`config.mk`:
```
export PLATFORM = asap7
export DESIGN_NAME = uart_rx_ctrl
export DESIGN_NICKNAME = d
export VERILOG_FILES = /design/src/rtl/uart_rx_ctrl.sv
export SDC_FILE = /design/constraint.sdc
export NUM_CORES = 1
export LEC_CHECK = 0
export BUFFER_PORTS_ARGS = -buffer_cell BUFx2_ASAP7_75t_R
export CAP_MARGIN = 15
export CORE_MARGIN = 1
export CORE_UTILIZATION = 55
export CORNER = WC
export CTS_CLUSTER_DIAMETER = 8
export CTS_CLUSTER_SIZE = 12
export DETAILED_ROUTE_END_ITERATION = 6
export GPL_ROUTABILITY_DRIVEN = 0
export HOLD_SLACK_MARGIN = 6.0
export PLACE_DENSITY = 0.73
export SKIP_LAST_GASP = 1
export SLEW_MARGIN = 20
export SYNTH_ARGS = -nofsm -noshare
export SYNTH_HDL_FRONTEND = slang
export SYNTH_SLANG_ARGS = --single-unit
```
`constraint.sdc`:
```
# times in ps, capacitances in fF
create_clock -name clk_i -period 1170 [get_ports clk_i]
set_clock_uncertainty 10 [all_clocks]
set_input_delay 117 -clock clk_i [delete_from_list [all_inputs] [get_ports clk_i]]
set_output_delay 117 -clock clk_i [all_outputs]
set_load 0.5 [all_outputs]
```
`src/rtl/uart_rx_ctrl.sv`:
```
// Receive-side byte buffer between uart_rx and the register block, with interrupt generation.
// Latency: a pushed byte is visible on rd_data_o the next cycle (FWFT head); irq_o lags flags/count by one cycle.
// Backpressure: rx_ready_o follows cfg_en_i only; bytes arriving while full are dropped and flag ovr_o.
// Build option: define UART_RX_TIMEOUT_EN to include the character-timeout FSM and tmo_o.
module uart_rx_ctrl #(
  parameter int FIFO_DEPTH = 16,
  parameter int TMO_W      = 8,
  localparam int CNT_W     = $clog2(FIFO_DEPTH) + 1
) (
  input  logic             clk_i,
  input  logic             rst_n_i,
  input  logic             cfg_en_i,
  input  logic [15:0]      cfg_div_i,
  input  logic [CNT_W-1:0] cfg_thresh_i,
  input  logic [TMO_W-1:0] cfg_tmo_i,
  input  logic [7:0]       rx_data_i,
  input  logic             rx_valid_i,
  output logic             rx_ready_o,
  input  logic             rx_busy_i,
  input  logic             rd_en_i,
  output logic [7:0]       rd_data_o,
  output logic             rd_valid_o,
  output logic [CNT_W-1:0] fifo_cnt_o,
  output logic             full_o,
  output logic             ovr_o,
  input  logic             ovr_clr_i,
  output logic             tmo_o,
  output logic             irq_o
);

  localparam int PTR_W = CNT_W - 1;

  logic [7:0]       mem [FIFO_DEPTH];
  logic [PTR_W-1:0] wr_ptr;
  logic [PTR_W-1:0] rd_ptr;
  logic [CNT_W-1:0] cnt;
  logic             full;
  logic             empty;
  logic             push;
  logic             pop;
  logic             ovr_set;
  logic             ovr_q;
  logic             tmo_q;
  logic             thr_hit;
  logic             irq_q;

  // Ready never depends on fill level so the deserializer cannot stall.
  assign rx_ready_o = cfg_en_i;
  assign full       = (cnt == CNT_W'(FIFO_DEPTH));
  assign empty      = (cnt == '0);
  assign pop        = rd_en_i & ~empty;
  // A full FIFO still accepts a byte when a pop frees the head slot in the same cycle.
  assign push       = rx_valid_i & rx_ready_o & (~full | pop);
  assign ovr_set    = rx_valid_i & rx_ready_o & full & ~pop;

  assign rd_data_o  = empty ? 8'h00 : mem[rd_ptr];
  assign rd_valid_o = ~empty;
  assign fifo_cnt_o = cnt;
  assign full_o     = full;
  assign ovr_o      = ovr_q;
  assign tmo_o      = tmo_q;
  assign irq_o      = irq_q;

  // Byte storage; contents need no reset because the count gates visibility.
  always_ff @(posedge clk_i) begin
    if (push) mem[wr_ptr] <= rx_data_i;
  end

  // Pointers and fill count; disabling the receiver flushes the buffer.
  always_ff @(posedge clk_i or negedge rst_n_i) begin
    if (!rst_n_i) begin
      wr_ptr <= '0;
      rd_ptr <= '0;
      cnt    <= '0;
    end else if (!cfg_en_i) begin
      wr_ptr <= '0;
      rd_ptr <= '0;
      cnt    <= '0;
    end else begin
      if (push) wr_ptr <= wr_ptr + 1'b1;
      if (pop)  rd_ptr <= rd_ptr + 1'b1;
      cnt <= cnt + CNT_W'(push) - CNT_W'(pop);
    end
  end

  // Sticky overrun flag; an explicit clear wins over a new overrun.
  always_ff @(posedge clk_i or negedge rst_n_i) begin
    if (!rst_n_i) begin
      ovr_q <= 1'b0;
    end else if (!cfg_en_i || ovr_clr_i) begin
      ovr_q <= 1'b0;
    end else if (ovr_set) begin
      ovr_q <= 1'b1;
    end
  end

`ifdef UART_RX_TIMEOUT_EN
  typedef enum logic [1:0] {TMO_IDLE, TMO_RUN, TMO_HIT} tmo_state_t;

  tmo_state_t       tmo_st;
  logic [15:0]      presc;
  logic [15:0]      div_q;
  logic [TMO_W-1:0] bit_cnt;
  logic [TMO_W:0]   bit_nxt;

  assign bit_nxt = (TMO_W+1)'(bit_cnt) + (TMO_W+1)'(1);

  // Character timeout: counts idle bit periods while data waits in the FIFO.
  // div_q is reloaded only at period boundaries so a divisor change takes
  // effect from the next prescaler wrap.
  always_ff @(posedge clk_i or negedge rst_n_i) begin
    if (!rst_n_i) begin
      tmo_st  <= TMO_IDLE;
      presc   <= '0;
      div_q   <= '0;
      bit_cnt <= '0;
      tmo_q   <= 1'b0;
    end else if (!cfg_en_i) begin
      tmo_st  <= TMO_IDLE;
      presc   <= '0;
      div_q   <= cfg_div_i;
      bit_cnt <= '0;
      tmo_q   <= 1'b0;
    end else begin
      if (push || pop) tmo_q <= 1'b0;
      case (tmo_st)
        TMO_IDLE: begin
          presc   <= '0;
          bit_cnt <= '0;
          div_q   <= cfg_div_i;
          if (!empty && !rx_busy_i && (cfg_tmo_i != '0)) tmo_st <= TMO_RUN;
        end
        TMO_RUN: begin
          if (empty || (cfg_tmo_i == '0)) begin
            tmo_st  <= TMO_IDLE;
            presc   <= '0;
            bit_cnt <= '0;
          end else if (push || pop || rx_busy_i) begin
            presc   <= '0;
            bit_cnt <= '0;
            div_q   <= cfg_div_i;
          end else if (presc == div_q) begin
            presc <= '0;
            div_q <= cfg_div_i;
            if (bit_nxt >= {1'b0, cfg_tmo_i}) begin
              tmo_q  <= 1'b1;
              tmo_st <= TMO_HIT;
            end else begin
              bit_cnt <= bit_nxt[TMO_W-1:0];
            end
          end else begin
            presc <= presc + 16'd1;
          end
        end
        TMO_HIT: begin
          if (push || pop) tmo_st <= TMO_IDLE;
        end
        default: tmo_st <= TMO_IDLE;
      endcase
    end
  end
`else
  logic unused_tmo_inputs;

  assign unused_tmo_inputs = ^{cfg_tmo_i, cfg_div_i, rx_busy_i};
  assign tmo_q             = 1'b0;
`endif

  assign thr_hit = (cfg_thresh_i != '0) && (cnt >= cfg_thresh_i);

  // Registered interrupt from fill threshold and sticky flags.
  always_ff @(posedge clk_i or negedge rst_n_i) begin
    if (!rst_n_i) begin
      irq_q <= 1'b0;
    end else begin
`ifdef UART_RX_TIMEOUT_EN
      irq_q <= thr_hit | tmo_q | ovr_q;
`else
      irq_q <= thr_hit | ovr_q;
`endif
    end
  end

endmodule

```
==> results by group <==
Status
  – Status: complete, no violations

Logic synthesis
  – Ys Warns: 1
  – Async set-or-reset flop fraction in the synthesized netlist: 0.105
  – Synth area leaders: DFFHQNx1 (36%), AO21x1 (9.8%), OA21x2 (7.4%), NAND2x1 (5.6%), DFFASRHQNx1 (5.5%)
  – Most frequent cell after synthesis: DFFHQNx1
  – Area leader, netlist: DFFHQNx1
  – Mapped Area: 104 um^2
  – Sequential share of the synthesized area: 0.414
  – Top_reg_cell synth: DFFHQNx1
  – Largest family of logic cells by synthesized area: compound AO/OA/AOI/OAI gates
  – Synth top area share: 0.359
  – Simple-gate portion of the synthesized area: 0.237
  – Cells after Synth: 751
  – Post-synthesis cell type count: 41
  – Post-synthesis compound-gate area fraction: 0.252
  – Post-synthesis adder-cell area fraction: 0.00196
  – Avg Synthesized Cell Area: 0.138 um^2
  – Post-synthesis xor/xnor area fraction: 0.0125
  – Flops & latches, synth: 143
  – Synth cell count leaders: DFFHQNx1 (128), AO21x1 (116), OA21x2 (75), NAND2x1 (67), NOR2x1 (63)

STA
  – Fmax: 1.34 GHz
  – Fin Setup TNS: 0 ps
  – Final period util: 0.635
  – Final min period: 744 ps
  – Setup Viol. Count Final: 0
  – RSZ-0062 raised after global routing: no
  – Slew Limit Headroom: 0.253
  – Final Max Slew Viols: 0
  – Hold Violations, Final: 0
  – Slew @ Worst Pin: 239 ps

Finish
  – Nets: 818
  – Synthesis-to-finish area growth: 5.47%
  – Share of cells above drive strength 1: 0.365
  – Fin area: 110 um^2
  – Ant. Diodes: 0
  – Finished Layout Cells: 883

Hold path
  – HP Class: in -> async

Floorplanning
  – Io pins: 63
  – Core ar.: 185 um^2
  – Die W: 15.7 um
  – Std cell rows: 50
  – Die H: 15.7 um
  – Die ar.: 248 um^2
  – Initial cell density of the core: 0.561

Critical path
  – CP bufs+invs: 2
  – Slowest stage delay, CP: 114 ps
  – Critical path launch point type: flop
  – CP Data Arrival Time: 617 ps
  – R2r worst-path depth: 8
  – CP Class: reg -> out
  – Largest delay contributor family on the critical path: compound AO/OA/AOI/OAI gates
  – Worst path depth: 7
  – Critical Path, Cell by Cell: BUFx5 > OR2x2 > OA211x2 > AO21x1 > AOI211x1 > AO22x1 > BUFx2
  – Required @ worst endpoint: 1043 ps
  – Crit path max-delay cell type: DFFASRHQNx1
  – CP max FO: 65
  – Crit. End Element: primary output

Placed design
  – PortBufs: 36
  – Hpwl dp: 1240 um
  – Placed cells: 844
  – Post-DP Area: 104 um^2

Detailed routing
  – DRT M2 WL: 744 um
  – M4 routed WL: 165 um
  – M3 Wirelength: 934 um
  – Vias per cell: 7.55
  – DRC violation count after routing: 0
  – WL/cell: 2.14 um
  – Vias: 6663
  – DR iter-0 viols: 142
  – DRT antenna net count: 0
  – Total Wirelength: 1890 um
  – First-pass DRT Iterations: 4

Clock tree
  – Clock Latency Late Sink: 123 ps
  – CTS tree: built
  – Cts bufs inserted: 17
  – Max H-tree Level: 4
  – Clock-pin slew on the worst setup and hold paths: 22 ps
  – Root Buffer: BUFx4
  – Clk sinks: 143
  – Setup Buffers After CTS: 0
  – Clock Tree Buf Depth: 2

Global routing
  – First-pass GRT wire length: 3000 um
  – Vias in the first global route: 6056
  – All-Layer GR Usage: 0.0953
  – Pin count of the biggest net entering global routing: 66
  – Grt total ovfl: 0

Pwr
  – Peak VDD IR: 0.00113 V
  – Internal: 273 uW
  – Clk pwr share: 0.256
  – Net Sw Frac: 0.291
  – Share of power burned in registers: 0.397
  – LEAKAGE: 1.35 uW
  – P per Cell Area: 3530 nW/um^2
  – Net Switching: 113 uW
  – Gate power share: 0.347

Flow run
  – Max-cap violations: 0
kinds of logic (layout without fill, tap and decap cells):
| kind of cell | count (synthesis) | in the layout |
|---|---|---|
| AO/OA/AOI/OAI | 253 | 253 |
| flip-flops | 143 | 143 |
| buffers and inverters | 84 | 102 |
| other | 2 | 16 |
| XOR/XNOR | 8 | 8 |
| AND/OR/NAND/NOR | 260 | 260 |
| adder cells (fa/ha/maj) | 1 | 1 |
what timing repair did:
action,CTS,global route
resized for setup,0,0
endpoints found under the hold margin,15,1
hold buffers,1,1
through the flow:
step | utilization | power [uW] | hold WS (ps) | setup WS [ps]
after floorplan | - | 267 | 78.8 | 667
after CTS | 0.584 | 385 | 6.40 | 428
after global placement | 0.554 | 286 | 85.8 | 560
after detailed placement | 0.559 | 287 | 86.0 | 564
after global routing | 0.592 | 400 | 9.77 | 411
final | 0.592 | 387 | 15.8 | 426
final cells by class:
type                            instances  area (um^2)
Fill cell                             930         75.6
Inverter                               18        0.831
Clock buffer                           29         4.56
Sequential cell                       143         43.0
Tie cell                               16        0.700
Timing Repair Buffer                   55         5.19
Tap cell                              100         2.92
Multi-Input combinational cell        522         52.4
flip-flops by register name (all words and copies together), names as in the netlist:
signal,flops
mem,128
rd_ptr,4
irq_o,1
fifo_cnt_o,5
wr_ptr,4
ovr_o,1
layer usage:
| metal | global-route usage | share of wire | vias to the layer above |
|---|---|---|---|
| M1 | - | - | 2576 |
| M3 | 0.190 | 0.49 | 340 |
| M6 | 0.00206 | 0.0016 | 0 |
| M7 | 0.000232 | 0 | - |
| M4 | 0.0315 | 0.087 | 41 |
| M2 | 0.217 | 0.39 | 3704 |
| M5 | 0.0254 | 0.023 | 2 |
cells in the final DEF (no fill, tap or decap), types with 12 or more instances in the layout:
cell type / n
OA211x2: 19
NOR2x1: 63
BUFx2: 44
NAND2x1: 67
TIEHIx1: 15
DFFHQNx1: 128
AOI211x1: 13
OA21x2: 75
AND2x2: 58
BUFx10: 17
AO22x1: 12
OR2x2: 23
AO21x1: 116
DFFASRHQNx1: 15
INVx1: 16
BUFx4f: 12
worst paths after layout:
kind	from	to	slack, ps
worst max-delay path	rd_ptr[0]	rd_data_o[1]	426
worst min-delay path	rst_n_i	wr_ptr[0]	16
worst max register to register	fifo_cnt_o[1]	fifo_cnt_o[4]	624
worst min register to register	mem[15][0]	mem[15][0]	87
max in group asynchronous	rst_n_i	fifo_cnt_o[3]	1094
min in group clk_i	cfg_thresh_i[4]	irq_o	25
power by group through the flow:
stage          clock [uW]  combinational, uW  sequential (uW)
3_3_place_gp            0                129              157
5_1_grt               104                141              155
6_report             99.1                134              154
4_1_cts              99.9                131              154
3_5_place_dp            0                130              157
2_1_floorplan           0                113              154
(Power assumes the default switching activity.)
